[config.mk]
export PLATFORM = asap7
export DESIGN_NAME = atm_display_driver_flat
export DESIGN_NICKNAME = d
export VERILOG_FILES = /design/src/rtl/atm_display_driver_if.sv /design/src/rtl/atm_display_driver.sv /design/src/flat_wrapper.sv
export SDC_FILE = /design/constraint.sdc
export NUM_CORES = 1
export LEC_CHECK = 0
export BUFFER_PORTS_ARGS = -buffer_cell BUFx2_ASAP7_75t_R
export CORE_AREA = 1 1 13.8 14
export CORNER = TC
export CTS_CLUSTER_DIAMETER = 40
export CTS_CLUSTER_SIZE = 40
export DETAILED_ROUTE_END_ITERATION = 16
export DIE_AREA = 0 0 14.8 15
export GPL_TIMING_DRIVEN = 0
export HOLD_SLACK_MARGIN = 15.0
export PLACE_DENSITY = 0.83
export SETUP_SLACK_MARGIN = 15.0
export SLEW_MARGIN = 20
export SYNTH_ARGS = -nofsm -noshare
export SYNTH_HDL_FRONTEND = slang
export SYNTH_SLANG_ARGS = --single-unit
[constraint.sdc]
# times in ps, capacitances in fF
create_clock -name clk -period 910 [get_ports clk]
set_input_delay 182 -clock clk [delete_from_list [all_inputs] [get_ports clk]]
set_output_delay 182 -clock clk [all_outputs]
set_load 5 [all_outputs]
[src/rtl/atm_display_driver_if.sv]
// atm_display_driver_if: bundles the ATM FSM outputs consumed by the display
// driver together with the display/buzzer drive signals it produces.
//   balance        8  unsigned account balance (master -> slave)
//   seg_value      4  preview mode code (master -> slave)
//   preview_active 1  1 = preview screen, 0 = balance (master -> slave)
//   beep           1  beep request, may be one cycle (master -> slave)
//   an             4  digit enables, active-low, an[0] = rightmost (slave -> master)
//   seg            7  cathodes {g,f,e,d,c,b,a}, active-low (slave -> master)
//   dp             1  decimal point, active-low, always off (slave -> master)
//   buzzer         1  buzzer drive, active-high (slave -> master)
//   conv_busy      1  BCD conversion in progress (slave -> master)
interface atm_display_driver_if;
  localparam int unsigned BAL_W = 8;
  localparam int unsigned CODE_W = 4;
  localparam int unsigned DIGITS = 4;
  localparam int unsigned SEG_W = 7;

  logic [BAL_W-1:0]  balance;
  logic [CODE_W-1:0] seg_value;
  logic              preview_active;
  logic              beep;
  logic [DIGITS-1:0] an;
  logic [SEG_W-1:0]  seg;
  logic              dp;
  logic              buzzer;
  logic              conv_busy;

  modport master (
    output balance, seg_value, preview_active, beep,
    input  an, seg, dp, buzzer, conv_busy
  );

  modport slave (
    input  balance, seg_value, preview_active, beep,
    output an, seg, dp, buzzer, conv_busy
  );
endinterface

[src/rtl/atm_display_driver.sv]
// atm_display_driver: output stage of the ATM controller.
//   - converts the 8-bit balance to BCD with a sequential double-dabble engine
//   - time-multiplexes a 4-digit common-anode seven-segment display
//   - stretches beep pulses into BEEP_CYCLES-long buzzer bursts
// Ports: clk, rst (async, active-high), bus (atm_display_driver_if.slave).
// Parameters: REFRESH_DIV (cycles per digit, >=2), BEEP_CYCLES (>=1).
// Optional: define ATM_DISP_ZERO_BLANK_EN to blank leading zeros of the balance.
module atm_display_driver #(
  parameter int unsigned REFRESH_DIV = 100000,
  parameter int unsigned BEEP_CYCLES = 10000000
) (
  input logic                  clk,
  input logic                  rst,
  atm_display_driver_if.slave  bus
);
  localparam int unsigned REF_W  = $clog2(REFRESH_DIV);
  localparam int unsigned BEEP_W = $clog2(BEEP_CYCLES + 1);
  localparam int unsigned BAL_W  = 8;
  localparam int unsigned BCD_W  = 12;
  localparam int unsigned ITER_W = 3;

  localparam logic [6:0] SEG_BLANK = 7'b1111111;
  localparam logic [6:0] SEG_DASH  = 7'b0111111;
  localparam logic [6:0] SEG_P     = 7'b0001100;

  typedef enum logic [1:0] {CONV_IDLE, CONV_SHIFT, CONV_DONE} conv_state_e;

  // Decimal digit to active-low glyph; codes above 9 show a dash.
  function automatic logic [6:0] digit_glyph(input logic [3:0] d);
    logic [6:0] g;
    case (d)
      4'd0:    g = 7'b1000000;
      4'd1:    g = 7'b1111001;
      4'd2:    g = 7'b0100100;
      4'd3:    g = 7'b0110000;
      4'd4:    g = 7'b0011001;
      4'd5:    g = 7'b0010010;
      4'd6:    g = 7'b0000010;
      4'd7:    g = 7'b1111000;
      4'd8:    g = 7'b0000000;
      4'd9:    g = 7'b0010000;
      default: g = SEG_DASH;
    endcase
    return g;
  endfunction

  // Double-dabble correction: add 3 to every BCD nibble that is 5 or more.
  function automatic logic [BCD_W-1:0] add3(input logic [BCD_W-1:0] b);
    logic [BCD_W-1:0] r;
    r = b;
    for (int i = 0; i < 3; i++) begin
      if (b[4*i +: 4] >= 4'd5) r[4*i +: 4] = b[4*i +: 4] + 4'd3;
    end
    return r;
  endfunction

  // ---------------- converter ----------------
  conv_state_e       state_q, state_d;
  logic [BAL_W-1:0]  shift_q, shift_d;
  logic [BAL_W-1:0]  src_q, src_d;
  logic [BAL_W-1:0]  last_q, last_d;
  logic [BCD_W-1:0]  acc_q, acc_d;
  logic [BCD_W-1:0]  disp_q, disp_d;
  logic [ITER_W-1:0] iter_q, iter_d;
  logic              busy_q, busy_d;
  logic [BCD_W-1:0]  adj;

  // Converter state register.
  always_ff @(posedge clk or posedge rst) begin
    if (rst) begin
      state_q <= CONV_IDLE;
      shift_q <= '0;
      src_q   <= '0;
      last_q  <= '0;
      acc_q   <= '0;
      disp_q  <= '0;
      iter_q  <= '0;
      busy_q  <= 1'b0;
    end else begin
      state_q <= state_d;
      shift_q <= shift_d;
      src_q   <= src_d;
      last_q  <= last_d;
      acc_q   <= acc_d;
      disp_q  <= disp_d;
      iter_q  <= iter_d;
      busy_q  <= busy_d;
    end
  end

  // Converter next-state logic; display regs only change in CONV_DONE.
  always_comb begin
    state_d = state_q;
    shift_d = shift_q;
    src_d   = src_q;
    last_d  = last_q;
    acc_d   = acc_q;
    disp_d  = disp_q;
    iter_d  = iter_q;
    busy_d  = busy_q;
    adj     = add3(acc_q);
    case (state_q)
      CONV_IDLE: begin
        if (bus.balance != last_q) begin
          shift_d = bus.balance;
          src_d   = bus.balance;
          acc_d   = '0;
          iter_d  = '0;
          busy_d  = 1'b1;
          state_d = CONV_SHIFT;
        end
      end
      CONV_SHIFT: begin
        acc_d   = {adj[BCD_W-2:0], shift_q[BAL_W-1]};
        shift_d = {shift_q[BAL_W-2:0], 1'b0};
        iter_d  = iter_q + ITER_W'(1);
        if (iter_q == ITER_W'(BAL_W - 1)) state_d = CONV_DONE;
      end
      CONV_DONE: begin
        disp_d  = acc_q;
        last_d  = src_q;
        busy_d  = 1'b0;
        state_d = CONV_IDLE;
      end
      default: state_d = CONV_IDLE;
    endcase
  end

  // ---------------- digit scan ----------------
  logic [REF_W-1:0] ref_cnt;
  logic [1:0]       digit_idx;
  logic [3:0]       an_q, an_c;
  logic [6:0]       seg_q, seg_c;
  logic             dp_q;

  // Content for the digit currently selected by digit_idx.
  always_comb begin
    an_c  = ~(4'b0001 << digit_idx);
    seg_c = SEG_BLANK;
    if (bus.preview_active) begin
      case (digit_idx)
        2'd3:    seg_c = SEG_P;
        2'd0:    seg_c = digit_glyph(bus.seg_value);
        default: seg_c = SEG_BLANK;
      endcase
    end else begin
      case (digit_idx)
        2'd2:    seg_c = digit_glyph(disp_q[11:8]);
        2'd1:    seg_c = digit_glyph(disp_q[7:4]);
        2'd0:    seg_c = digit_glyph(disp_q[3:0]);
        default: seg_c = SEG_BLANK;
      endcase
`ifdef ATM_DISP_ZERO_BLANK_EN
      if (digit_idx == 2'd2 && disp_q[11:8] == 4'd0) seg_c = SEG_BLANK;
      if (digit_idx == 2'd1 && disp_q[11:4] == 8'd0) seg_c = SEG_BLANK;
`endif
    end
  end

  // Refresh divider and registered an/seg, updated together.
  always_ff @(posedge clk or posedge rst) begin
    if (rst) begin
      ref_cnt   <= '0;
      digit_idx <= '0;
      an_q      <= 4'b1111;
      seg_q     <= SEG_BLANK;
      dp_q      <= 1'b1;
    end else begin
      an_q  <= an_c;
      seg_q <= seg_c;
      dp_q  <= 1'b1;
      if (ref_cnt == REF_W'(REFRESH_DIV - 1)) begin
        ref_cnt   <= '0;
        digit_idx <= digit_idx + 2'd1;
      end else begin
        ref_cnt <= ref_cnt + REF_W'(1);
      end
    end
  end

  // ---------------- beep stretcher ----------------
  logic              beep_q;
  logic [BEEP_W-1:0] beep_cnt_q, beep_cnt_d;
  logic              buzzer_q;

  // Rising edge reloads; otherwise count down to zero.
  always_comb begin
    beep_cnt_d = beep_cnt_q;
    if (bus.beep && !beep_q) beep_cnt_d = BEEP_W'(BEEP_CYCLES);
    else if (beep_cnt_q != '0) beep_cnt_d = beep_cnt_q - BEEP_W'(1);
  end

  // buzzer registered from the next count so it tracks count != 0 exactly.
  always_ff @(posedge clk or posedge rst) begin
    if (rst) begin
      beep_q     <= 1'b0;
      beep_cnt_q <= '0;
      buzzer_q   <= 1'b0;
    end else begin
      beep_q     <= bus.beep;
      beep_cnt_q <= beep_cnt_d;
      buzzer_q   <= (beep_cnt_d != '0);
    end
  end

  assign bus.an        = an_q;
  assign bus.seg       = seg_q;
  assign bus.dp        = dp_q;
  assign bus.buzzer    = buzzer_q;
  assign bus.conv_busy = busy_q;
endmodule

[src/flat_wrapper.sv]
// flat-port wrapper written by rule: the top's interface ports become plain ports
module atm_display_driver_flat 
#(
  parameter int unsigned REFRESH_DIV = 100000,
  parameter int unsigned BEEP_CYCLES = 10000000
)
  (clk, rst, bus_balance, bus_seg_value, bus_preview_active, bus_beep, bus_an, bus_seg, bus_dp, bus_buzzer, bus_conv_busy);
  atm_display_driver_if bus_i ();
  input logic clk;
  input logic rst;
  input wire logic [$bits(bus_i.balance)-1:0] bus_balance;
  input wire logic [$bits(bus_i.seg_value)-1:0] bus_seg_value;
  input wire logic [$bits(bus_i.preview_active)-1:0] bus_preview_active;
  input wire logic [$bits(bus_i.beep)-1:0] bus_beep;
  output wire logic [$bits(bus_i.an)-1:0] bus_an;
  output wire logic [$bits(bus_i.seg)-1:0] bus_seg;
  output wire logic [$bits(bus_i.dp)-1:0] bus_dp;
  output wire logic [$bits(bus_i.buzzer)-1:0] bus_buzzer;
  output wire logic [$bits(bus_i.conv_busy)-1:0] bus_conv_busy;
  assign bus_i.balance = bus_balance;
  assign bus_i.seg_value = bus_seg_value;
  assign bus_i.preview_active = bus_preview_active;
  assign bus_i.beep = bus_beep;
  assign bus_an = bus_i.an;
  assign bus_seg = bus_i.seg;
  assign bus_dp = bus_i.dp;
  assign bus_buzzer = bus_i.buzzer;
  assign bus_conv_busy = bus_i.conv_busy;
  atm_display_driver #(.REFRESH_DIV(REFRESH_DIV), .BEEP_CYCLES(BEEP_CYCLES)) u_core (.clk(clk), .rst(rst), .bus(bus_i));
endmodule
==> impl_metrics.tcl, run 1 <==
set metrics [dict create \
    status "finished clean" \
    cts.root.buffer_cell "BUFx4_ASAP7_75t_R" \
    drc 0 \
    top_level_ports 30 \
    hold_viol_final 0 \
    critPathKind "in2reg" \
    routed_wl_mm 1.49 \
    post_cts_resize_count 0 \
    power_density_mw_per_mm2 5170 \
    dr_total_vias 5986 \
    post_route_cells_drive_above_1_share 0.276 \
    floorplan.die.height_um 15 \
    postRouteAntennaNets 0 \
    final_cell_area_um2 100 \
    clock-skew-final_ps 6.84 \
    drt_pre_antenna_iters 3 \
    portion_of_total_power_attributed_to_combinational_logic 0.447 \
    critical-path-max-stage-delay_ps 52 \
    ff2ff_path_depth 6 \
    floorplan.rows 47 \
    nNetsFinal 753 \
    cellInternalPower_mw 0.316 \
    initial_utilization 0.546 \
    holdCritPathClass "reg2reg" \
    worst_ir_drop_vdd_mv 1.48 \
    timing_worst_slew_pin_value_ps 111 \
    power.sequential.fraction 0.418 \
    grt_max_degree 46 \
    setup_tns_ps 0 \
    rsz0062_at_grt "false" \
    max_freq_ghz 2.58 \
    drv.max_cap_violation_count 0 \
    grt_pass1_wl_mm 2.45 \
    synth_area_per_cell_um2 0.150 \
    clock_tree_from_tritoncts "done" \
    swShare 0.390 \
    timing.slew.headroom 0.652 \
    placeableCoreArea_um2 162 \
    slew_violations 0 \
    h_tree_levels 3 \
    cp.buffers_inverters 2 \
    setup_violations 0 \
    detail_route.iter0.violations 189 \
    grt_pass1_vias 5382 \
    port_buffers 26 \
    cp_max_fo 10 \
    die_area_um2 222 \
    area_of_the_multi_input_gates_um2 41.2 \
    mapped_cells 588 \
    slowest_stage "BUFx2_ASAP7_75t_R" \
    wl_per_cell_um 1.79 \
    critPathCaptureType "flip-flop" \
    clock_sink_count 110 \
    cts-root-to-sink-buffers 2 \
    grt_use_total 0.0830 \
    data_arrival_critical_path_ps 438 \
    hold_bufs_inserted_after_cts 0 \
    synth-seq-cells 110 \
    clkSlewWorstSetupHoldPaths_ps 33 \
    source_to_sink_clock_delay_at_the_later_pin_of_the_worst_skew_pair_ps 69 \
    number_of_cells_on_the_worst_hold_path 1 \
    flow.area_growth_from_synthesis_pct 13.6 \
    vias_per_cell 7.18 \
    place.gp.congestion 0.563 \
    floorplan.die.width_um 14.8 \
    leakage_nw 68.7 \
    synthesis.yosys.warnings 1 \
    cp_num_cells 7 \
    postCtsSetupBuffers 0 \
    total_switching_power_mw 0.202 \
    cp-start-kind "input pin" \
    grt_remaining_overflow 0 \
    critical_path.top_delay_family "simple AND/OR/NAND/NOR gates" \
    clock_power_share 0.135 \
    post_synth_instance_area_um2 88.3 \
    register_area_um2 41.7 \
    yosysSeqAreaShare 0.472 \
    ys_types 38 \
    antenna_cells 0 \
    post-route-period-util 0.426 \
    worst_ep_required_ps 960 \
    timing.critical_path.cells "BUFx2, XNOR2x2, OR4x1, OA21x2, NAND2x1, BUFx2, OA21x2" \
    detailed_placer_s_ending_hpwl_mm 1.10 \
    fillers 779 \
    finalCriticalPeriod_ps 388 \
    placed_cell_area_um2 98.7 \
    cts_inserted_buffers 9 \
]
[logic make-up after synthesis]
group	Yosys count	share of synthesized area
AND/OR/NAND/NOR	189	0.203
AO/OA/AOI/OAI	153	0.195
flip-flops	110	0.472
buffers and inverters	97	0.0611
XOR/XNOR	35	0.0636
adder cells (fa/ha/maj)	3	0.00446
other	1	0.000495
[cell type report]
type                       count  area share
tie                          111      0.0484
inverter                      63      0.0279
sequential                   110       0.415
tap                           94      0.0273
clock inverter                 5     0.00755
timing repair buffer          28      0.0276
buffer                        34      0.0263
multi-input combinational    380       0.410
clock buffer                   9     0.00915
[metrics by stage]
| step | hold slack [ps] | setup WS (ps) | instances | utilization | total power [mW] |
|---|---|---|---|---|---|
| 3_5_place_dp | 55.8 | 455 | 820 | 0.610 | 0.451 |
| 5_1_grt | 55.1 | 519 | 834 | 0.621 | 0.535 |
| 2_1_floorplan | 53.8 | 292 | 698 | - | 0.420 |
| 4_1_cts | 52.6 | 525 | 834 | 0.621 | 0.519 |
| 3_3_place_gp | 55.7 | 192 | 818 | 0.605 | 0.445 |
| 6_report | 51.1 | 522 | 834 | 0.621 | 0.519 |
[flip-flops by register name (all words and copies together) (netlist names), 7 cells and up]
signal / cells
u_core.bus.seg: 7
u_core.acc_q: 12
u_core.beep_cnt_q: 24
u_core.last_q: 8
u_core.ref_cnt: 17
u_core.src_q: 8
u_core.shift_q: 8
u_core.disp_q: 12
[layer usage]
layer  part of all wire  routed length [um]  GRT usage
M7                    0                   0          0
M4                0.096                 143     0.0207
M6                    0                   0          0
M3                 0.53                 786      0.170
M2                 0.36                 531      0.195
M5                0.019                  28     0.0203
[power by group through the flow]
stage	clock network (mW)	registers (mW)	logic, mW
finish	0.0701	0.217	0.232
global route	0.0749	0.220	0.241
CTS	0.0714	0.217	0.231
detailed placement	0	0.221	0.230
global placement	0	0.220	0.225
floorplan	0	0.216	0.204
[worst reg2reg max path, stage delays in order (launching register included)]
cell,delay [ps]
DFFASRHQNx1_ASAP7_75t_R,82
OR5x1_ASAP7_75t_R,68
OR5x1_ASAP7_75t_R,69
OR4x1_ASAP7_75t_R,54
OR3x1_ASAP7_75t_R,38
XOR2x2_ASAP7_75t_R,37
AND2x2_ASAP7_75t_R,20
[worst paths after layout]
path | from | to | slack [ps]
worst max-delay path | bus_balance[3] | u_core.src_q[6] | 522
worst min-delay path | u_core.shift_q[0] | u_core.shift_q[1] | 51
worst max register to register | u_core.ref_cnt[0] | u_core.ref_cnt[16] | 525
worst min register to register | u_core.shift_q[0] | u_core.shift_q[1] | 51
max in group asynchronous | rst | u_core.shift_q[7] | 664
min in group asynchronous | rst | u_core.ref_cnt[10] | 119
[synthesized netlist by cell type]
library cell / n / area, um2
XOR2x2_ASAP7_75t_R: 10 / 1.60
NAND2x2_ASAP7_75t_R: 1 / 0.146
OAI22x1_ASAP7_75t_R: 6 / 0.875
AO21x1_ASAP7_75t_R: 33 / 2.89
OA31x2_ASAP7_75t_R: 2 / 0.437
OA33x2_ASAP7_75t_R: 1 / 0.146
AO22x1_ASAP7_75t_R: 2 / 0.262
BUFx3_ASAP7_75t_R: 1 / 0.0875
OR5x1_ASAP7_75t_R: 8 / 0.933
MAJx2_ASAP7_75t_R: 3 / 0.394
OR4x2_ASAP7_75t_R: 1 / 0.117
OR4x1_ASAP7_75t_R: 10 / 1.02
BUFx2_ASAP7_75t_R: 31 / 2.26
NAND2x1_ASAP7_75t_R: 39 / 3.41
AND5x1_ASAP7_75t_R: 3 / 0.350
TIEHIx1_ASAP7_75t_R: 1 / 0.0437
AND5x2_ASAP7_75t_R: 1 / 0.292
AND4x1_ASAP7_75t_R: 25 / 2.55
OR2x2_ASAP7_75t_R: 8 / 0.700
OA21x2_ASAP7_75t_R: 32 / 3.27
AO32x1_ASAP7_75t_R: 5 / 0.583
AO221x1_ASAP7_75t_R: 2 / 0.292
AOI21x1_ASAP7_75t_R: 25 / 2.92
DFFASRHQNx1_ASAP7_75t_R: 110 / 41.7
AND2x2_ASAP7_75t_R: 19 / 1.66
INVx1_ASAP7_75t_R: 63 / 2.76
OAI21x1_ASAP7_75t_R: 20 / 2.33
BUFx6f_ASAP7_75t_R: 2 / 0.292
XNOR2x2_ASAP7_75t_R: 25 / 4.01
AO31x2_ASAP7_75t_R: 2 / 0.467
AND3x1_ASAP7_75t_R: 34 / 2.97
OR3x1_ASAP7_75t_R: 25 / 2.19
OA22x2_ASAP7_75t_R: 1 / 0.146
NOR2x1_ASAP7_75t_R: 11 / 0.962
OA211x2_ASAP7_75t_R: 21 / 2.45
NOR3x1_ASAP7_75t_R: 1 / 0.160
AOI211x1_ASAP7_75t_R: 1 / 0.175
NAND3x1_ASAP7_75t_R: 3 / 0.481
[cells in the final DEF, fill, tap and decap left out, drive strengths merged]
master	instances
AO22	2
AO31	2
AO21	33
TIEHI	111
OA211	21
OR3	25
OA21	32
NOR2	11
AND4	25
AOI211	1
CKINVDC	1
MAJ	3
AO32	5
OR2	8
NOR3	1
OR5	8
XNOR2	25
AO221	2
OA31	2
AND5	4
BUF	71
OAI21	20
DFFASRHQN	110
INV	67
AOI21	25
OA22	1
OA33	1
AND3	34
OAI22	6
AND2	19
XOR2	10
OR4	11
NAND3	3
NAND2	40
No activity file was read; power rests on OpenSTA's default activity.
==> run 2: changes to the inputs <==
==> constraint.sdc (replaced) <==
# times in ps, capacitances in fF
create_clock -name clk -period 380 [get_ports clk]
set_input_delay 76 -clock clk [delete_from_list [all_inputs] [get_ports clk]]
set_output_delay 76 -clock clk [all_outputs]
set_load 5 [all_outputs]
==> run 2 against run 1 <==
  * Design area increased by 1.2%
  * Worst setup slack got worse by 500 ps
  * Sequential share of layout area decreased by 0.48 points
  * Via count decreased by 0.38%
  * Utilization increased by 0.73 points
  * Largest power group unchanged
  * Combinational power increased by 150%
==> impl_metrics.tcl, run 2 (synthesis results as in run 1) <==
set metrics [dict create \
    hold_viol_final 0 \
    flow.area_growth_from_synthesis_pct 15.0 \
    post_route_cells_drive_above_1_share 0.291 \
    gr-max-usage-layer "M2" \
    wl_per_cell_um 1.78 \
    cellInternalPower_mw 0.794 \
    total_switching_power_mw 0.480 \
    detailed_placer_s_ending_hpwl_mm 1.11 \
    cts_inserted_buffers 9 \
    vias_per_cell 7.02 \
    grt_remaining_overflow 0 \
    post-route-period-util 0.949 \
    port_buffers 26 \
    grt_pass1_vias 5491 \
    largest_reg_flops 24 \
    antenna_cells 0 \
    portion_of_total_power_attributed_to_combinational_logic 0.451 \
    use_m3 0.173 \
    place.gp.congestion 0.557 \
    initial_utilization 0.546 \
    top_level_ports 30 \
    setup_tns_ps 0 \
    worst_ir_drop_vdd_mv 3.29 \
    regMostFlops "u_core.beep_cnt_q" \
    rsz0062_at_grt "true" \
    clock_tree_from_tritoncts "done" \
    layout_common_cells "111 x TIEHIx1_ASAP7_75t_R, 110 x DFFASRHQNx1_ASAP7_75t_R, 62 x INVx1_ASAP7_75t_R, 59 x BUFx2_ASAP7_75t_R, 39 x NAND2x1_ASAP7_75t_R" \
    detail_route.iter0.violations 150 \
    grt_max_degree 40 \
    placeableCoreArea_um2 162 \
    cp-start-kind "flip-flop" \
    drv.max_cap_violation_count 0 \
    die_area_um2 222 \
    clock_power_share 0.145 \
    dr_total_vias 5963 \
    floorplan.die.height_um 15 \
    leakage_nw 71.2 \
    cts.root.buffer_cell "BUFx4_ASAP7_75t_R" \
    h_tree_levels 3 \
    hold_ws_ps 22.9 \
    drt_pre_antenna_iters 4 \
    max_freq_ghz 2.77 \
    holdCritPathClass "in2async" \
    floorplan.rows 47 \
    clock_sink_count 110 \
    cts-root-to-sink-buffers 2 \
    use_m4 0.0163 \
    slew_violations 0 \
    power_density_mw_per_mm2 12500 \
    clkSlewWorstSetupHoldPaths_ps 30 \
    floorplan.die.width_um 14.8 \
    worst_ep_required_ps 441 \
    cp_max_fo 7 \
    ff2ff_path_depth 8 \
    post_placement_worst_setup_slack_ps 5.13 \
    swShare 0.377 \
    routed_wl_mm 1.51 \
    status "finished clean" \
    data_arrival_critical_path_ps 422 \
    grt_pass1_wl_mm 2.52 \
    grt_use_total 0.0855 \
    source_to_sink_clock_delay_at_the_later_pin_of_the_worst_skew_pair_ps 68 \
    finalCriticalPeriod_ps 361 \
    placed_cell_area_um2 98.6 \
    power.sequential.fraction 0.404 \
    timing.slew.headroom 0.656 \
    final_cell_area_um2 102 \
    mostFrequentLayoutCell "TIEHIx1_ASAP7_75t_R" \
    critPathKind "reg2reg" \
    setup_violations 0 \
    postRouteAntennaNets 0 \
    critPathCaptureType "flip-flop" \
    clock-skew-final_ps 5.60 \
    timing_worst_slew_pin_value_ps 110 \
    post-route-worst-setup-slack_ps 19.2 \
    m2_layer_usage_reported_by_global_route 0.205 \
    drc 0 \
    nNetsFinal 767 \
    top_regs "u_core.beep_cnt_q x24, u_core.ref_cnt x17" \
]
## run 2: cell count changes in the layout (fill, tap and decap cells not counted), moves of 2 or more
cell	before	now
BUFx3_ASAP7_75t_R	1	13
BUFx2_ASAP7_75t_R	57	59
BUFx8_ASAP7_75t_R	0	2
INVx4_ASAP7_75t_R	1	3
INVx5_ASAP7_75t_R	2	0
INVx6_ASAP7_75t_R	2	0
## run 2: metrics by stage
stage	total power, mW	cells	utilization
after floorplan	1.01	698	-
final	1.27	849	0.628
after CTS	1.27	843	0.625
after detailed placement	1.08	820	0.610
after global routing	1.31	849	0.628
after global placement	1.06	818	0.605
## run 2: cell type report
class                      count  area, um2
fill                         833       60.2
sequential                   110       41.7
multi-input combinational    380       41.2
tie                          111       4.86
timing repair buffer          42       3.86
inverter                      63       2.80
tap                           94       2.74
buffer                        34       2.67
clock buffer                  13       1.55
clock inverter                 2      0.175
## run 2: metal layers
layer	vias to the layer above	wire length, um
M1	2262	-
M4	33	147
M6	0	0
M5	0	31
M3	367	782
M7	-	0
M2	3301	545
## run 2: repair_timing
item | 4_1_cts | 5_1_grt
resized for setup | 1 | 1
endpoints found under the setup margin | 2 | 2
pin swaps | 1 | 1
hold buffers | 1 | 0
setup buffers | 7 | 6
cloned | 0 | 0
hold endpoints to repair | 1 | 0
## run 2: path summary, 6_finish.rpt
| kind | start | slack [ps] | endpoint |
|---|---|---|---|
| min reg2reg | u_core.shift_q[3] | 53 | u_core.shift_q[4] |
| max reg2reg | u_core.beep_cnt_q[0] | 19 | u_core.bus.buzzer |
| max | u_core.beep_cnt_q[0] | 19 | u_core.bus.buzzer |
| max in group asynchronous | rst | 223 | u_core.iter_q[0] |
| min | rst | 23 | u_core.ref_cnt[12] |
| min in group clk | bus_beep | 26 | u_core.beep_q |
## run 2: power groups by stage
stage | Clock (mW) | Combinational [mW] | Sequential [mW]
floorplan | 0 | 0.489 | 0.517
global placement | 0 | 0.539 | 0.525
detailed placement | 0 | 0.551 | 0.529
CTS | 0.186 | 0.568 | 0.514
global route | 0.195 | 0.599 | 0.520
finish | 0.184 | 0.575 | 0.515
## run 2: worst max-delay path, stage by stage, from the launching register on
cell and delay [ps]:
DFFASRHQNx1_ASAP7_75t_R 63, BUFx6f_ASAP7_75t_R 24, AND5x2_ASAP7_75t_R 42, NAND2x2_ASAP7_75t_R 17, OR4x2_ASAP7_75t_R 59, OA211x2_ASAP7_75t_R 46, BUFx6f_ASAP7_75t_R 18, OR5x1_ASAP7_75t_R 44
OR4x1_ASAP7_75t_R 40
==> run 3: changes to the inputs <==
--- a/config.mk
+++ b/config.mk
@@ -6,15 +6,18 @@
 export NUM_CORES = 1
 export LEC_CHECK = 0
 export BUFFER_PORTS_ARGS = -buffer_cell BUFx2_ASAP7_75t_R
-export CORE_AREA = 1 1 13.8 14
+export CAP_MARGIN = 30
+export CELL_PAD_IN_SITES_DETAIL_PLACEMENT = 1
+export CELL_PAD_IN_SITES_GLOBAL_PLACEMENT = 2
+export CORE_AREA = 1 1 15.5 15.7
 export CORNER = TC
 export CTS_CLUSTER_DIAMETER = 40
 export CTS_CLUSTER_SIZE = 40
 export DETAILED_ROUTE_END_ITERATION = 16
-export DIE_AREA = 0 0 14.8 15
+export DIE_AREA = 0 0 16.5 16.7
 export GPL_TIMING_DRIVEN = 0
 export HOLD_SLACK_MARGIN = 15.0
-export PLACE_DENSITY = 0.83
+export PLACE_DENSITY = 0.89
 export SETUP_SLACK_MARGIN = 15.0
 export SLEW_MARGIN = 20
 export SYNTH_ARGS = -nofsm -noshare
==> run 3 against run 2 <==
  * Die area grew 24%
  * Combinational power is essentially flat
  * Non-clock buffer count grew 2
  * Worst setup slack gained 5.5 ps
  * Design area grew 0.65%
  * Register-to-register slack gained 5 ps
  * First-iteration DRC count grew 3.3%
==> impl_metrics.tcl, run 3 (synthesis results as in run 1) <==
set metrics [dict create \
    mostFrequentLayoutCell "TIEHIx1_ASAP7_75t_R" \
    postRouteAntennaNets 0 \
    layout_common_cells "111 x TIEHIx1_ASAP7_75t_R, 110 x DFFASRHQNx1_ASAP7_75t_R, 62 x INVx1_ASAP7_75t_R, 60 x BUFx2_ASAP7_75t_R, 39 x NAND2x1_ASAP7_75t_R" \
    floorplan.die.height_um 16.7 \
    wl_per_cell_um 2.00 \
    detailed_placer_s_ending_hpwl_mm 1.29 \
    vias_per_cell 6.93 \
    grt_remaining_overflow 0 \
    timing_worst_slew_pin_value_ps 112 \
    source_to_sink_clock_delay_at_the_later_pin_of_the_worst_skew_pair_ps 71 \
    critPathCaptureType "flip-flop" \
    critical_path.top_delay_family "simple AND/OR/NAND/NOR gates" \
    cts.root.buffer_cell "BUFx4_ASAP7_75t_R" \
    nNetsFinal 769 \
    fillers 1350 \
    finalCriticalPeriod_ps 355 \
    swShare 0.385 \
    clock-skew-final_ps 6.79 \
    antenna_cells 0 \
    h_tree_levels 3 \
    floorplan.rows 54 \
    critical-path-max-stage-delay_ps 74 \
    cts_inserted_buffers 9 \
    drt_pre_antenna_iters 4 \
    leakage_nw 71.7 \
    timing.critical_path.cells "AND4x2, NAND2x1, OR4x2, OA211x2, BUFx6f, OR5x1, OR4x1" \
    slowest_stage "DFFASRHQNx1_ASAP7_75t_R" \
    worst_ep_required_ps 443 \
    cellInternalPower_mw 0.784 \
    worst_ir_drop_vdd_mv 2.72 \
    drv.max_cap_violation_count 0 \
    grt_use_total 0.0785 \
    placeableCoreArea_um2 211 \
    portion_of_total_power_attributed_to_combinational_logic 0.451 \
    grt_pass1_wl_mm 2.86 \
    cp.buffers_inverters 1 \
    top_regs "u_core.beep_cnt_q x24, u_core.ref_cnt x17" \
    flow.area_growth_from_synthesis_pct 15.7 \
    largest_reg_flops 24 \
    grt_pass1_vias 5880 \
    power.sequential.fraction 0.404 \
    rsz0062_at_grt "false" \
    clkSlewWorstSetupHoldPaths_ps 36 \
    clock_sink_count 110 \
    initial_utilization 0.419 \
    floorplan.die.width_um 16.5 \
    post-route-period-util 0.935 \
    die_area_um2 276 \
    routed_wl_mm 1.73 \
    regToRegStartpoint "u_core.beep_cnt_q[9]" \
    final_util 0.484 \
    detail_route.iter0.violations 155 \
    worst_setup_path_start "u_core.beep_cnt_q[9]" \
    cp-start-kind "flip-flop" \
    grt_max_degree 37 \
    place.gp.congestion 0.561 \
    port_buffers 26 \
    power_density_mw_per_mm2 12500 \
    dr_total_vias 6002 \
    cts-root-to-sink-buffers 2 \
    slew_violations 0 \
    regMostFlops "u_core.beep_cnt_q" \
    drc 0 \
    post_route_cells_drive_above_1_share 0.294 \
    top_level_ports 30 \
    critPathKind "reg2reg" \
    setup_violations 0 \
    cp_max_fo 5 \
    total_switching_power_mw 0.491 \
    clock_tree_from_tritoncts "done" \
    timing.slew.headroom 0.650 \
    max_freq_ghz 2.81 \
    status "finished clean" \
    data_arrival_critical_path_ps 418 \
    setup_tns_ps 0 \
    clock_power_share 0.145 \
    hold_viol_final 0 \
    holdCritPathClass "in2async" \
]
-- run 3: layer usage --
layer / vias up / global-route usage / wire length (um) / share of wire
M1: 2267 / - / - / -
M2: 3486 / 0.176 / 665 / 0.38
M3: 218 / 0.170 / 938 / 0.54
M4: 31 / 0.0212 / 103 / 0.059
M5: 0 / 0.0143 / 26 / 0.015
M6: 0 / 0 / 0 / 0
M7: - / 0 / 0 / 0
-- run 3: worst paths after layout --
check,slack (ps),end,cells past startpoint
worst min-delay path,21,u_core.beep_cnt_q[15],3
worst max register to register,25,u_core.bus.buzzer,7
max in group asynchronous,240,u_core.bus.seg[3],5
worst max-delay path,25,u_core.bus.buzzer,7
min in group clk,24,u_core.beep_q,2
worst min register to register,53,u_core.shift_q[7],1
-- run 3: timing repair --
item / in CTS / in global routing
setup buffers: 9 / 4
endpoints found under the hold margin: 12 / 0
cloned: 0 / 0
pin swaps: 2 / 0
setup endpoints to repair: 2 / 2
gates resized for setup: 0 / 1
hold buffers: 2 / 0
-- run 3: layout make-up --
cell class	count	area, um2	share of cell area
Multi-Input combinational cell	380	41.2	0.403
Buffer	34	2.64	0.0258
Tap cell	108	3.15	0.0308
Clock inverter	4	0.350	0.00342
Tie cell	111	4.86	0.0475
Sequential cell	110	41.7	0.408
Inverter	63	2.80	0.0274
Timing Repair Buffer	44	4.14	0.0405
Clock buffer	12	1.37	0.0134
-- run 3: stage by stage --
step	area [um2]	power, mW	hold slack [ps]	worst slack, ps	std cells
2_1_floorplan	93.2	1.01	53.8	23.9	698
3_3_place_gp	98.2	1.07	55.7	3.22	832
3_5_place_dp	99.2	1.09	57.5	4.41	835
4_1_cts	102	1.28	22.3	21.4	862
5_1_grt	102	1.32	18.2	16.9	866
6_report	102	1.28	20.9	24.7	866
-- run 3: power by group through the flow --
stage	Combinational [mW]	Clock, mW	Sequential, mW
2_1_floorplan	0.489	0	0.517
3_3_place_gp	0.544	0	0.527
3_5_place_dp	0.559	0	0.532
4_1_cts	0.576	0.188	0.516
5_1_grt	0.603	0.197	0.523
6_report	0.575	0.185	0.516
-- run 3: tightest hold or removal path: cells and delay by family --
kind,cells,cell delay (ps)
buffers and inverters,3,50
